[src/rtl/inst_seq_pkg.sv]
// inst_seq_pkg: shared types and constants for the instruction sequencer.
//   state_t : sequencer FSM states
//   desc_t  : one descriptor table entry, DESC_W bits packed
//   SEL_*   : inst_gen format selector codes
package inst_seq_pkg;

  localparam int DESC_W = 42;

  typedef enum logic [1:0] {
    IDLE = 2'd0,
    RUN  = 2'd1,
    DONE = 2'd2
  } state_t;

  // Field order matches the wr_data packing, most significant first.
  typedef struct packed {
    logic [3:0]  inst_sel;
    logic [2:0]  func3;
    logic [4:0]  rs1;
    logic [4:0]  rs2;
    logic [4:0]  rd;
    logic [19:0] imm;
  } desc_t;

  localparam logic [3:0] SEL_R1 = 4'd1;
  localparam logic [3:0] SEL_R2 = 4'd2;
  localparam logic [3:0] SEL_I  = 4'd3;
  localparam logic [3:0] SEL_L  = 4'd4;
  localparam logic [3:0] SEL_S  = 4'd5;
  localparam logic [3:0] SEL_B  = 4'd6;
  localparam logic [3:0] SEL_U  = 4'd7;
  localparam logic [3:0] SEL_UJ = 4'd8;

endpackage

[src/rtl/inst_seq_table.sv]
// inst_seq_table: DEPTH x DESC_W descriptor store.
//   clk     : write clock
//   wr_en   : write strobe (already qualified by the caller)
//   wr_addr : write index
//   wr_data : descriptor to store
//   rd_addr : combinational read index
//   rd_data : descriptor at rd_addr
// Contents are intentionally not reset: the loaded program survives rst.
module inst_seq_table
  import inst_seq_pkg::*;
#(
  parameter int DEPTH = 16,
  parameter int AW    = 4
) (
  input  logic          clk,
  input  logic          wr_en,
  input  logic [AW-1:0] wr_addr,
  input  desc_t         wr_data,
  input  logic [AW-1:0] rd_addr,
  output desc_t         rd_data
);

  desc_t mem [DEPTH];

  // Synchronous write port.
  always_ff @(posedge clk) begin
    if (wr_en) begin
      mem[wr_addr] <= wr_data;
    end
  end

  assign rd_data = mem[rd_addr];

endmodule

[src/rtl/inst_seq_ctrl.sv]
// inst_seq_ctrl: issues a scripted instruction stream from a descriptor
// table into inst_gen under a valid/ready handshake.
//   clk, rst          : clock, synchronous active-high reset
//   wr_en/addr/data   : table load port (ignored while busy)
//   start, len, loop  : run control, len/loop latched on start
//   abort             : stop the run without a done pulse
//   cpu_ready         : consumer accepts the current inst
//   inst_sel..immuj   : field outputs to inst_gen (table entry at nxt)
//   inst_valid        : inst_gen.inst holds an issued entry
//   busy, done        : RUN state, one-cycle completion pulse
//   issue_cnt         : saturating count of accepted instructions
module inst_seq_ctrl
  import inst_seq_pkg::*;
#(
  parameter int DEPTH = 16,
  parameter int AW    = 4
) (
  input  logic          clk,
  input  logic          rst,
  input  logic          wr_en,
  input  logic [AW-1:0] wr_addr,
  input  logic [41:0]   wr_data,
  input  logic          start,
  input  logic [AW:0]   len,
  input  logic          loop,
  input  logic          abort,
  input  logic          cpu_ready,
  output logic [3:0]    inst_sel,
  output logic [2:0]    func3,
  output logic [4:0]    rs1,
  output logic [4:0]    rs2,
  output logic [4:0]    rd,
  output logic [11:0]   immi,
  output logic [11:0]   imms,
  output logic [11:0]   immb,
  output logic [19:0]   immu,
  output logic [19:0]   immuj,
  output logic          inst_valid,
  output logic          busy,
  output logic          done,
  output logic [15:0]   issue_cnt
);

  localparam int unsigned LW = AW + 1;
  localparam logic [AW:0] DEPTH_L = LW'(DEPTH);

  state_t        state, state_nxt;
  logic [AW-1:0] cur, nxt;
  logic [AW:0]   len_q, len_clamp;
  logic          loop_q;
  logic          valid_nxt;
  logic          fire, last;
  desc_t         rd_desc, field;

  assign len_clamp = (len > DEPTH_L) ? DEPTH_L : len;
  assign fire      = inst_valid & cpu_ready;
  assign last      = ({1'b0, cur} == (len_q - {{AW{1'b0}}, 1'b1}));

  inst_seq_table #(.DEPTH(DEPTH), .AW(AW)) u_table (
    .clk     (clk),
    .wr_en   (wr_en & (state != RUN)),
    .wr_addr (wr_addr),
    .wr_data (wr_data),
    .rd_addr (nxt),
    .rd_data (rd_desc)
  );

  // Next-state, next-index and next-valid decode.
  always_comb begin
    state_nxt = state;
    nxt       = cur;
    valid_nxt = 1'b0;
    case (state)
      IDLE: begin
        if (start) begin
          nxt = '0;
          if (len_clamp != '0) begin
            state_nxt = RUN;
            valid_nxt = 1'b1;
          end else begin
            state_nxt = DONE;
          end
        end else begin
          state_nxt = IDLE;
        end
      end
      RUN: begin
        valid_nxt = 1'b1;
        if (fire) begin
          if (last) begin
            if (loop_q) begin
              nxt = '0;
            end else begin
              // Final entry accepted: cur holds, valid drops.
              valid_nxt = 1'b0;
              state_nxt = DONE;
            end
          end else begin
            nxt = cur + 1'b1;
          end
        end else begin
          nxt = cur;
        end
        // Abort wins over a simultaneous fire (which is still counted).
        if (abort) begin
          state_nxt = IDLE;
          valid_nxt = 1'b0;
        end else begin
          valid_nxt = valid_nxt;
        end
      end
      DONE: begin
        state_nxt = IDLE;
      end
      default: begin
        state_nxt = IDLE;
      end
    endcase
  end

  // Fields present the entry inst_gen will latch only when it will be valid.
  always_comb begin
    if (valid_nxt && !rst) begin
      field = rd_desc;
    end else begin
      field = '0;
    end
  end

  // State, index, run parameters and valid register.
  always_ff @(posedge clk) begin
    if (rst) begin
      state      <= IDLE;
      cur        <= '0;
      len_q      <= '0;
      loop_q     <= 1'b0;
      inst_valid <= 1'b0;
    end else begin
      state      <= state_nxt;
      cur        <= nxt;
      inst_valid <= valid_nxt;
      if (state == IDLE && start) begin
        len_q  <= len_clamp;
        loop_q <= loop;
      end
    end
  end

  // Accepted-instruction counter, saturating.
  always_ff @(posedge clk) begin
    if (rst) begin
      issue_cnt <= 16'd0;
    end else if (state == IDLE && start) begin
      issue_cnt <= 16'd0;
    end else if (fire && issue_cnt != 16'hFFFF) begin
      issue_cnt <= issue_cnt + 16'd1;
    end
  end

  assign busy     = (state == RUN);
  assign done     = (state == DONE);
  assign inst_sel = field.inst_sel;
  assign func3    = field.func3;
  assign rs1      = field.rs1;
  assign rs2      = field.rs2;
  assign rd       = field.rd;
  assign immi     = field.imm[11:0];
  assign imms     = field.imm[11:0];
  assign immb     = field.imm[11:0];
  assign immu     = field.imm;
  assign immuj    = field.imm;

endmodule

[config.mk]
export PLATFORM = asap7
export DESIGN_NAME = inst_seq_ctrl
export DESIGN_NICKNAME = d
export VERILOG_FILES = /design/src/rtl/inst_seq_pkg.sv /design/src/rtl/inst_seq_table.sv /design/src/rtl/inst_seq_ctrl.sv
export SDC_FILE = /design/constraint.sdc
export NUM_CORES = 1
export LEC_CHECK = 0
export BUFFER_PORTS_ARGS = -buffer_cell BUFx2_ASAP7_75t_R
export CAP_MARGIN = 20
export CORE_ASPECT_RATIO = 0.9
export CORE_UTILIZATION = 55
export CORNER = WC
export DETAILED_ROUTE_END_ITERATION = 8
export PLACE_DENSITY_LB_ADDON = 0.05
export SLEW_MARGIN = 10
export SYNTH_ARGS = -nofsm -noshare
export SYNTH_HDL_FRONTEND = slang
export SYNTH_SLANG_ARGS = --single-unit
[constraint.sdc]
# times in ps, capacitances in fF
create_clock -name clk -period 2030 [get_ports clk]
set_input_delay 406 -clock clk [delete_from_list [all_inputs] [get_ports clk]]
set_output_delay 406 -clock clk [all_outputs]
set_load 10 [all_outputs]
### Yosys cells after proc, flatten, opt, wreduce, memory -nomap -nowiden

Memories as Yosys holds them, arrays and structs flattened.
Index checks and enable logic that the tools add are counted.

* reduce and logical (&&, ||, !) cells: 8
* bitwise gates (word level): 2
* multiplexer cells: 23
* add/subtract/negate cells: 3
* magnitude comparators: 1
* eq/ne operators: 8

Operators with widths (number)
* $mux 42: 1
* $add 16x1->16 const B: 1
* $mux 4: 4
* $ne 16x16->1 const B: 1
* $mux 2: 6
* $mux 1: 8
* $pmux 4 s2: 1
* $ne 3x2->1 const B: 2
* $eq 4x5->1: 1
* $gt 5x5->1 const B: 1
* $mux 5: 1
* $reduce_bool 5->1: 1
* $sub 5x1->5 const B: 1
* $add 4x1->4 const B: 1
* $pmux 2 s2: 1
* $logic_and 1x1->1: 3
* $ne 3x3->1 const B: 1
* $reduce_and 3->1: 1
* $and 1x1->1: 2
* $eq 2x1->1 const B: 1
* $eq 2x2->1 const B: 1
* $logic_not 2->1: 1
* $ne 2x1->1 const B: 1
* $pmux 1 s2: 1
* 2 further kinds: 2

* output and inout bits: 117
* memories kept: 1
* register bits: 29
* bits in writable memories: 672
* bits of input ports: 58

Memory list
* u_table.mem: depth 16, bits a word 42, rd ports 1, clocked after memory_dff 0, wr ports 1, line inst_seq_table.sv:23 `desc_t mem [DEPTH];`

### Depth between registers and ports, before layout

Gate-level depths: netlist (run 1).

* depth after elaboration: 8
* depth in mapped cells: 14

### By module

From an unflattened synthesis (run 1), not the netlist that was laid out.

* cells, all modules: 3803
* area, all modules: 484.756 µm²

By module, submodules not included
* inst_seq_table: instances 1, area each 448.481 µm², cells an instance 3495
* inst_seq_ctrl: instances 1, area each 36.275 µm², cells an instance 308

### Least setup slack after synthesis (run 1)

Ideal clock, no wire load.

* path kind: in2out
* from: input port cpu_ready
* to: output port immi[10]
* required time: 1624.0 ps
* setup slack: 704.9 ps
* stages on the path: 11
* arrival: 919.1 ps
* path through: NAND2x1 > OR3x1 > AOI21x1 > NOR3x1 > BUFx3 > BUFx3 > BUFx2 > OAI21x1 > AO221x1 > AO22x2 > BUFx2

* cells in the longest elaborated chain, start to end: 6

Ends and longest elaborated chain
* start: declaration: line inst_seq_ctrl.sv:27 `input logic cpu_ready,`
* $and 1x1->1 (*): line inst_seq_ctrl.sv:56 `assign fire = inst_valid & cpu_ready;`
* branches (longest 4 deep; another with $mem_v2 16x42)
* $mux 42 (*): line inst_seq_ctrl.sv:123 `if (valid_nxt && !rst) begin`
* end: declaration: line inst_seq_ctrl.sv:33 `output logic [11:0] immi,`

Mark *: on every way between the ends.

### Worst setup path in the final report (run 1)

* from: input port cpu_ready
* to: output port rs2[3]

* cells in the longest elaborated chain, start to end: 6

Ends and longest elaborated chain
* $and 1x1->1 (*): line inst_seq_ctrl.sv:56
* branches (longest 4 deep; another with $mem_v2 16x42)
* $mux 42 (*): line inst_seq_ctrl.sv:123
* end: declaration: line inst_seq_ctrl.sv:31 `output logic [4:0] rs2,`

Marks and branches as above.

==> reports/summary.log, run 1 <==
qor: outcome.status finished, final reports clean
qor: route.detail_route.first_pass.iterations 4
qor: route.m2_length 4230 um
qor: sta.skew 13.5 ps
qor: sta.number_of_max_slew_violations_in_the_final_report 0
qor: sta.fin_tns_setup 0 ps
qor: grt.grt_ovf 0
qor: place.io_buffers 174
qor: clocking.clock_pin_transition_on_the_worst_setup_and_hold_timing_paths 23 ps
qor: floorplanning.die_width 32.7 um
qor: layout.final_core_util 0.567
qor: logic_synthesis.syn-mean-instance-area 0.133 um2
qor: logic_synthesis.synth_top_cell_by_area DFFHQNx1
qor: floorplanning.fp-row-count 102
qor: logic_synthesis.post_synth_cell_types 39
qor: floorplanning.die_h 29.6 um
qor: setup_path.timing.critical_path.arrival 1216 ps
qor: grt.grt_max_degree 86
qor: floorplanning.initial_core_util 0.552
qor: route.detail_route.iter0.violations 727
qor: route.avgRoutedWirePerCell 2.83 um
qor: logic_synthesis.async_reset_ff_frac 0
qor: job.number_of_violations_of_the_max_capacitance_limit 0
qor: route.vias 30927
qor: clocking.insertion_delay 136 ps
qor: route.remaining_design_rule_violation_count 0
qor: route.post_drt_via_cell_ratio 8.41
qor: layout.final-seq-area 204 um2
qor: logic_synthesis.post-synth-top-count-cell DFFHQNx1
qor: place.place.detailed.instances 3609
qor: layout.multi_input_area 231 um2
qor: layout.filler_cell_count 4211
qor: sta.report.final.setup_viol 0
qor: sta.worst-slew-pin-transition 265 ps
qor: logic_synthesis.synth-seq-cells 701
qor: route.top_layer M5
qor: power_and_ir_drop.leakagePower 5.16 uW
qor: layout.design_area 479 um2
qor: logic_synthesis.synth.area.top_cells DFFHQNx1 (44%), NOR2x1 (13%), AO21x1 (13%), OAI21x1 (6.4%), BUFx2 (5.6%)
qor: setup_path.cp_data_required_time 1624 ps
qor: floorplanning.core_area 845 um2
qor: clocking.postCtsSetupRepairBufs 0
qor: logic_synthesis.synth_seq_area_share 0.438
qor: place.dp.final_hpwl 5620 um
qor: layout.flow.area_growth_from_synthesis 2.59%
qor: sta.period_needed 1622 ps
qor: setup_path.startpoint_type input pin
qor: setup_path.crit_fanout 85
qor: sta.fmax 616 MHz
qor: floorplanning.design.portCount 175
qor: layout.fin_cells 3679
qor: grt.first_global_vias 28265
qor: route.route.final.wire_length 10400 um
qor: setup_path.critical_path_class in -> out
qor: logic_synthesis.post_synth_net_total 3574
qor: route.m3_wirelength 5050 um
qor: clocking.cts.hold.buffers_added 0
qor: route.drtAntennaViolNets 0
qor: min_path.hold_path.class reg -> reg
qor: sta.final_report_hold_violation_count 0
qor: clocking.clk_root_buffer_cell BUFx8
qor: clocking.clock-sinks 701
qor: layout.diodes 0
qor: clocking.cts_h_tree_depth 2
qor: logic_synthesis.synthesis.instances 3516
qor: clocking.tritoncts done
qor: power_and_ir_drop.irDropWorstVdd 0.000907 V
qor: clocking.cts_made_buffers 40
qor: place.post_dp_cell_area 462 um2
qor: floorplanning.fp.dieArea 969 um2
qor: grt.track_usage 0.126
qor: logic_synthesis.dominantRegCellSynth DFFHQNx1
qor: logic_synthesis.synth_top_area_share 0.438
qor: layout.nets 3453
qor: setup_path.critPathCaptureType output port
qor: clocking.cts.repair.resized 0
qor: route.routed-wl-m4 879 um
qor: logic_synthesis.synth.top_cells.by_count DFFHQNx1 (701), NOR2x1 (680), AO21x1 (678), BUFx2 (359), OAI21x1 (258)
qor: power_and_ir_drop.pd_cells 2230 nW/um2
qor: layout.drive_above_1_share 0.165
qor: sta.unrepaired_setup_endpoints_after_global_routing false
qor: logic_synthesis.synth-warning-count 1
qor: place.gpl.final_weighted_congestion 0.561
qor: sta.maxSlewHeadroom 0.171
qor: logic_synthesis.synth_area 467 um2
qor: clocking.cts_max_path_bufs 3
qor: grt.grt_pass1_wl 15700 um
qor: sta.timing.final.crit_share 0.799
## final timing paths
check	end	slack (ps)	from	cells past startpoint
min reg2reg	issue_cnt[15]	97	issue_cnt[15]	1
min	issue_cnt[15]	97	issue_cnt[15]	1
max reg2reg	u_table.mem[11][20]	1277	state[0]	8
max	rs2[3]	408	cpu_ready	12
## metal layers
| metal | up-vias | GRT usage |
|---|---|---|
| M1 | 11721 | - |
| M2 | 17266 | 0.308 |
| M3 | 1731 | 0.262 |
| M4 | 209 | 0.0215 |
| M5 | 0 | 0.0208 |
| M6 | 0 | 0 |
| M7 | - | 0.000116 |
## critical path, stage by stage
cell and delay [ps]:
BUFx2 23, NAND2x1 32, OR3x1 56, AOI21x1 25, BUFx5 127, NOR3x2 155, BUFx2 134, OAI21x1 35
AO32x1 45, AO221x1 35, AO22x2 41, BUFx2 63
## logic make-up after synthesis
logic type,Yosys count,synth area share
xor+xnor,9,0.00312
compound gates,1175,0.260
flops,701,0.438
buf+inv,422,0.0673
simple gates,1209,0.231
## layout make-up
type                    instances  area share
multi-input cells            2393       0.482
well taps                     256      0.0156
clock buffers                  60      0.0334
repair buffers                222      0.0364
flip-flops and latches        701       0.427
inverters                      37     0.00344
clock inverters                10     0.00171
## registers in the layout, indices dropped and copies added (netlist names)
register     cells
inst_valid       1
cur              4
u_table.mem    672
state            2
len_q            5
issue_cnt       16
loop_q           1
## layout by cell type (no fill, tap or decap), drive strengths merged, types with 2 or more instances in the layout
cell type,n
DFFHQN,701
BUF,282
AND3,21
AO31,2
AO32,84
XNOR2,7
AND4,8
AO21,678
OA211,4
NAND2,182
NOR3,3
AOI21,7
OA31,2
OAI21,258
OA21,8
AO221,84
OR4,88
OR5,2
AND2,29
OR3,21
AO22,44
AOI211,2
XOR2,2
NOR2,680
OR2,173
INV,47
## report_power, final
group | total, uW | internal, uW | switching (uW)
registers | 544 | 473 | 69.1
clock network | 243 | 131 | 112
logic | 280 | 161 | 116
## through the flow
stage / hold WS (ps) / power [uW] / setup slack, ps
floorplan: 80.1 / 806 / 705
global placement: 92.9 / 828 / 436
detailed placement: 91.7 / 832 / 426
CTS: 92.6 / 1070 / 425
global route: 96.4 / 1100 / 391
finish: 97.2 / 1070 / 408
Note: power is estimated with default switching activity, not from simulation.
==> run 2: changes to the inputs <==
==> constraint.sdc (replaced) <==
# times in ps, capacitances in fF
create_clock -name clk -period 1504 [get_ports clk]
set_input_delay 300.8 -clock clk [delete_from_list [all_inputs] [get_ports clk]]
set_output_delay 300.8 -clock clk [all_outputs]
set_load 10 [all_outputs]
==> reports/summary.log, run 2 (synthesized netlist as in run 1, its figures left out) <==
qor: sta.worst-slew-pin-transition 270 ps [+4.74 ps]
qor: clocking.cts_h_tree_depth 2 [unchanged]
qor: floorplanning.die_width 32.7 um [unchanged]
qor: layout.largest_registers u_table.mem x672, issue_cnt x16, len_q x5
qor: grt.grt_ovf 0 [unchanged]
qor: sta.skew 13.9 ps [+0.397 ps]
qor: job.number_of_violations_of_the_max_capacitance_limit 0 [unchanged]
qor: setup_path.critical_path_cell_sequence INVx1 -> NAND2x1 -> INVx2 -> NAND2x1 -> AO21x1 -> OA21x2 -> OA211x2 -> BUFx3 -> AO32x1 -> AO221x1 -> AO22x2 -> BUFx2
qor: place.dp.final_hpwl 5750 um [+2.3%]
qor: power_and_ir_drop.pd_cells 2990 nW/um2 [+34%]
qor: grt.grt_pass1_wl 15700 um [about the same]
qor: layout.largest-register u_table.mem
qor: layout.filler_cell_count 4281 [+1.7%]
qor: setup_path.crit_path_top_delay_cell OA211x2
qor: setup_path.critical_path_class reg -> out
qor: clocking.cts_made_buffers 40 [unchanged]
qor: route.remaining_design_rule_violation_count 0 [unchanged]
qor: grt.first_global_vias 27962 [-1.1%]
qor: layout.largest_register_ffs 672 [unchanged]
qor: floorplanning.die_h 29.6 um [unchanged]
qor: clocking.clk_root_buffer_cell BUFx8
qor: setup_path.crit_path_frequent_cell NAND2x1
qor: clocking.clock-sinks 701 [unchanged]
qor: layout.nets 3459 [+0.17%]
qor: place.gpl.final_weighted_congestion 0.561 [+0.12%]
qor: clocking.cts_max_path_bufs 3 [unchanged]
qor: floorplanning.initial_core_util 0.552 [unchanged]
qor: clocking.cts.repair.resized 0 [unchanged]
qor: sta.number_of_max_slew_violations_in_the_final_report 0 [unchanged]
qor: layout.flow.area_growth_from_synthesis 2.87%
qor: clocking.cts.hold.buffers_added 0 [unchanged]
qor: setup_path.crit_fanout 39 [-54%]
qor: route.avgRoutedWirePerCell 2.81 um [-0.56%]
qor: setup_path.critPathCaptureType output port
qor: route.route.final.wire_length 10400 um [-0.35%]
qor: layout.drive_above_1_share 0.167 [+0.00195]
qor: min_path.hold_path.class reg -> reg
qor: route.detail_route.first_pass.iterations 5 [+1]
qor: setup_path.startpoint_type register
qor: sta.maxSlewHeadroom 0.156 [-0.0148]
qor: outcome.status finished, final reports clean
qor: sta.period_needed 1334 ps
qor: power_and_ir_drop.leakagePower 5.22 uW [+1.1%]
qor: sta.final_report_hold_violation_count 0 [unchanged]
qor: sta.timing.final.crit_share 0.887
qor: route.drtAntennaViolNets 0 [unchanged]
qor: sta.report.final.setup_viol 0 [unchanged]
qor: setup_path.cp_data_required_time 1203 ps [-421 ps]
qor: clocking.insertion_delay 138 ps [+2 ps]
qor: layout.final_cell_mix DFFHQNx1 (701), NOR2x1 (680), AO21x1 (678)
qor: sta.fmax 749 MHz
qor: floorplanning.fp-row-count 102 [unchanged]
qor: clocking.clock_pin_transition_on_the_worst_setup_and_hold_timing_paths 24 ps [about the same]
qor: grt.grt_max_degree 85 [-1.2%]
qor: floorplanning.core_area 845 um2 [unchanged]
qor: layout.diodes 0 [unchanged]
qor: setup_path.critical-path-max-stage-delay 144 ps [-12 ps]
qor: sta.fin_worst_hold_slack 86.1 ps [-11.0 ps]
qor: route.post_drt_via_cell_ratio 8.35 [-0.71%]
qor: place.io_buffers 174 [unchanged]
qor: setup_path.timing.critical_path.arrival 1034 ps [-183 ps]
qor: route.detail_route.iter0.violations 810 [+11%]
qor: power_and_ir_drop.irDropWorstVdd 0.00120 V [+33%]
qor: route.vias 30774 [-0.49%]
qor: sta.unrepaired_setup_endpoints_after_global_routing false
qor: layout.mostFrequentLayoutCell DFFHQNx1
qor: setup_path.r2r_slack 713 ps [-565 ps]
qor: floorplanning.fp.dieArea 969 um2 [unchanged]
qor: clocking.postCtsSetupRepairBufs 0 [unchanged]
qor: floorplanning.design.portCount 175 [unchanged]
qor: grt.track_usage 0.126 [about the same]
qor: sta.fin_tns_setup 0 ps [unchanged]
qor: clocking.tritoncts done
-- run 2: worst max-delay path, delay by kind of cell, from the launching register on --
family	cells	cell delay, ps
DFF	1	92
buffers and inverters	4	291
and+or+nand+nor	2	148
AOI/OAI and AO/OA	6	349
-- run 2: stage by stage --
step	setup WS (ps)	power, uW	std cells	area, um2	util
finish	170	1440	3687	480	0.568
global route	133	1480	3687	480	0.568
CTS	167	1440	3683	479	0.567
detailed placement	254	1120	3611	462	0.547
global placement	258	1120	3611	462	0.547
floorplan	389	1090	3516	467	-
-- run 2: cell type report --
class	count	area, um2	share of cell area
inverters	37	1.65	0.00343
flip-flops and latches	701	204	0.426
repair buffers	228	18.7	0.0390
multi-input cells	2393	231	0.481
clock inverters	13	1.53	0.00319
clock buffers	59	15.3	0.0318
well taps	256	7.46	0.0156
-- run 2: routing by layer --
metal  GRT usage  routed length [um]  vias up
M7             0                   0        -
M6             0                   0        0
M5        0.0181                 206        0
M4        0.0218                 922      210
M3         0.263                5050     1712
M2         0.309                4190    17117
M1             -                   -    11735
-- run 2: power by group --
group	internal [uW]	total [uW]	switching, uW
logic	218	378	158
registers	638	733	92.9
clock network	170	326	155
total	1030	1440	405
-- run 2: path summary, 6_finish.rpt --
path | depth (start not counted) | startpoint | end
setup / recovery | 12 | state[0] | immuj[17]
setup reg to reg | 8 | state[0] | u_table.mem[7][8]
hold / removal | 1 | issue_cnt[15] | issue_cnt[15]
hold reg to reg | 1 | issue_cnt[15] | issue_cnt[15]
==> run 3: changes to the inputs <==
--- a/config.mk
+++ b/config.mk
@@ -12,6 +12,7 @@
 export CORNER = WC
 export DETAILED_ROUTE_END_ITERATION = 8
 export PLACE_DENSITY_LB_ADDON = 0.05
+export SETUP_SLACK_MARGIN = 2.0
 export SLEW_MARGIN = 10
 export SYNTH_ARGS = -nofsm -noshare
 export SYNTH_HDL_FRONTEND = slang
==> constraint.sdc (replaced) <==
# times in ps, capacitances in fF
create_clock -name clk -period 1504 [get_ports clk]
set_input_delay 376 -clock clk [delete_from_list [all_inputs] [get_ports clk]]
set_output_delay 376 -clock clk [all_outputs]
set_load 10 [all_outputs]
==> reports/summary.log, run 3 (synthesized netlist as in run 1, its figures left out) <==
qor: clocking.cts_max_path_bufs 3 [unchanged]
qor: route.detail_route.first_pass.iterations 4 [-1]
qor: layout.diodes 0 [unchanged]
qor: setup_path.crit_family simple AND/OR/NAND/NOR gates
qor: layout.largest-register u_table.mem
qor: route.vias 30875 [+0.33%]
qor: layout.final_core_util 0.569 [about the same]
qor: grt.grt_max_degree 85 [unchanged]
qor: sta.final_report_hold_violation_count 0 [unchanged]
qor: layout.largest_registers u_table.mem x672, issue_cnt x16, len_q x5
qor: setup_path.rr_endpoint u_table.mem[11][2]
qor: setup_path.cp_data_required_time 1128 ps [-75 ps]
qor: outcome.status finished, final reports clean
qor: setup_path.startpoint_type register
qor: power_and_ir_drop.leakagePower 5.22 uW [+0.12%]
qor: power_and_ir_drop.cell_int_power 1030 uW [+0.11%]
qor: setup_path.timing.critical_path.arrival 1066 ps [+33 ps]
qor: layout.filler_cell_count 4241 [-0.93%]
qor: setup_path.crit_path_top_delay_cell AND5x2
qor: place.gpl.final_weighted_congestion 0.562 [about the same]
qor: clocking.clock_pin_transition_on_the_worst_setup_and_hold_timing_paths 25 ps [about the same]
qor: route.remaining_design_rule_violation_count 0 [unchanged]
qor: layout.design_area 480 um2 [about the same]
qor: setup_path.cp_num_buf_inv 3 [-1]
qor: grt.grt_pass1_wl 15900 um [+1.2%]
qor: layout.final_cell_mix DFFHQNx1 (701), NOR2x1 (680), AO21x1 (678)
qor: power_and_ir_drop.pd_cells 2980 nW/um2 [-0.46%]
qor: sta.timing.final.crit_share 0.959 [+0.0718]
qor: route.detail_route.iter0.violations 963 [+19%]
qor: setup_path.critical_path_class reg -> out
qor: sta.maxSlewHeadroom 0.121 [-0.0346]
qor: setup_path.crit_fanout 46 [+18%]
qor: power_and_ir_drop.sw_frac_of_total 0.278 [-0.00372]
qor: sta.period_needed 1442 ps [+108 ps]
qor: sta.fin_ws 61.6 ps [-108 ps]
qor: place.io_buffers 174 [unchanged]
qor: grt.track_usage 0.129 [+0.00260]
qor: sta.number_of_max_slew_violations_in_the_final_report 0 [unchanged]
qor: clocking.insertion_delay 138 ps [about the same]
qor: power_and_ir_drop.p_sw 398 uW [-1.7%]
qor: layout.nets 3469 [+0.29%]
qor: route.avgRoutedWirePerCell 2.87 um [+2.1%]
qor: grt.first_global_vias 28143 [+0.65%]
qor: clocking.cts_made_buffers 39 [-2.5%]
qor: floorplanning.core_area 845 um2 [unchanged]
qor: clocking.clock-sinks 701 [unchanged]
qor: sta.skew 13.5 ps [-0.329 ps]
qor: min_path.timing.hold.worst_path_depth 1 [unchanged]
qor: setup_path.r2r_slack 755 ps [+43 ps]
qor: place.dp.final_hpwl 5930 um [+3.2%]
qor: layout.drive_above_1_share 0.169 [+0.00170]
qor: power_and_ir_drop.p_comb_frac 0.263 [about the same]
qor: clocking.cts.hold.buffers_added 0 [unchanged]
qor: sta.unrepaired_setup_endpoints_after_global_routing false
qor: layout.mostFrequentLayoutCell DFFHQNx1
qor: layout.final-seq-area 204 um2 [unchanged]
qor: setup_path.critPathCaptureType output port
qor: floorplanning.fp.dieArea 969 um2 [unchanged]
qor: power_and_ir_drop.p_clk_frac 0.224 [-0.003]
qor: min_path.hold_path.class reg -> reg
qor: route.m2_length 4160 um [-0.60%]
qor: route.drtAntennaViolNets 0 [unchanged]
qor: grt.grt_ovf 0 [unchanged]
qor: place.preCtsSetupSlack 131 ps [-124 ps]
qor: clocking.clk_root_buffer_cell BUFx8
qor: route.post_drt_via_cell_ratio 8.36 [+0.14%]
qor: floorplanning.design.portCount 175 [unchanged]
qor: min_path.min-delay-start issue_cnt[15]
qor: place.post_dp_cell_area 464 um2 [+0.38%]
qor: route.m3_wirelength 5180 um [+2.6%]
qor: clocking.tritoncts done
qor: floorplanning.initial_core_util 0.552 [unchanged]
qor: setup_path.reg_to_reg_start state[0]
qor: route.routed-wl-m4 966 um [+4.8%]
qor: sta.fmax 693 MHz [-7.5%]
qor: layout.flow.area_growth_from_synthesis 2.92% [about the same]
qor: floorplanning.fp-row-count 102 [unchanged]
qor: power_and_ir_drop.power.sequential.fraction 0.513 [+0.003]
qor: clocking.postCtsSetupRepairBufs 0 [unchanged]
qor: job.number_of_violations_of_the_max_capacitance_limit 0 [unchanged]
qor: clocking.cts.repair.resized 0 [unchanged]
qor: layout.multi_input_area 231 um2 [unchanged]
qor: setup_path.timing.reg2reg.worst_path_depth 8 [unchanged]
qor: layout.largest_register_ffs 672 [unchanged]
qor: sta.report.final.setup_viol 0 [unchanged]
qor: sta.fin_tns_setup 0 ps [unchanged]
qor: floorplanning.die_width 32.7 um [unchanged]
qor: min_path.hold_end issue_cnt[15]
qor: power_and_ir_drop.irDropWorstVdd 0.00136 V [+13%]
qor: sta.worst-slew-pin-transition 281 ps [+11.1 ps]
qor: setup_path.critical-path-max-stage-delay 158 ps [+14 ps]
qor: clocking.cts_h_tree_depth 2 [unchanged]
qor: floorplanning.die_h 29.6 um [unchanged]
qor: setup_path.critical_path_cell_sequence INVx2 -> AND4x1 -> OA31x2 -> AND5x2 -> OR3x1 -> BUFx5 -> OR2x2 -> OAI21x1 -> AO221x1 -> AO22x2 -> BUFx2
qor: route.route.final.wire_length 10600 um [+2.3%]
run 3: cell types whose count changed in the layout (fill, tap and decap cells not counted):
cell	delta
BUFx2	+7
BUFx4f	+3
INVx5	-1
BUFx3	+1
BUFx24	+2
INVx8	-2
BUFx10	-5
BUFx16f	-2
INVx6	-3
BUFx6f	+8
CKINVDCx8	-1
run 3: final cells by class:
class / count / area share
inverters: 37 / 0.00343
clock inverters: 6 / 0.000972
clock buffers: 62 / 0.0328
multi-input cells: 2393 / 0.481
repair buffers: 239 / 0.0408
flip-flops and latches: 701 / 0.426
well taps: 256 / 0.0155
run 3: routing by layer:
layer  GRT usage  up-vias  share of wire
M1             -    11753              -
M2         0.306    17162           0.39
M3         0.270     1743           0.49
M4        0.0251      215          0.091
M5        0.0231        2          0.028
M6             0        0              0
M7             0        -              0
run 3: worst register-to-register path, stage delays in order (launching register included):
cell and delay (ps):
DFFHQNx1 94, INVx1 35, NAND2x1 95, AND4x1 88
AND3x1 45, BUFx2 99, BUFx5 141, NOR2x1 96
AO21x1 41
run 3: worst max-delay path by stage:
stage,start,cells after the start,slack (ps),endpoint
after CTS,state[0],11,59,immu[7]
after detailed placement,cpu_ready,11,131,immu[7]
after global routing,state[0],11,18,immuj[8]
final,cur[0],11,62,immi[7]
after floorplan,cpu_ready,11,239,immi[10]
after global placement,cpu_ready,11,135,immu[19]
run 3: power groups by stage:
stage	Combinational (uW)	Sequential (uW)	Clock, uW
after floorplan	348	738	0
after global placement	371	745	0
after detailed placement	374	747	0
after CTS	377	734	323
after global routing	396	741	335
final	377	734	320
run 3: metrics by stage:
stage | cells | hold slack [ps] | total power [uW]
5_1_grt | 3694 | 98.7 | 1470
6_report | 3694 | 96.9 | 1430
3_3_place_gp | 3626 | 92.2 | 1120
2_1_floorplan | 3516 | 80.1 | 1090
3_5_place_dp | 3626 | 92.7 | 1120
4_1_cts | 3694 | 93.8 | 1430
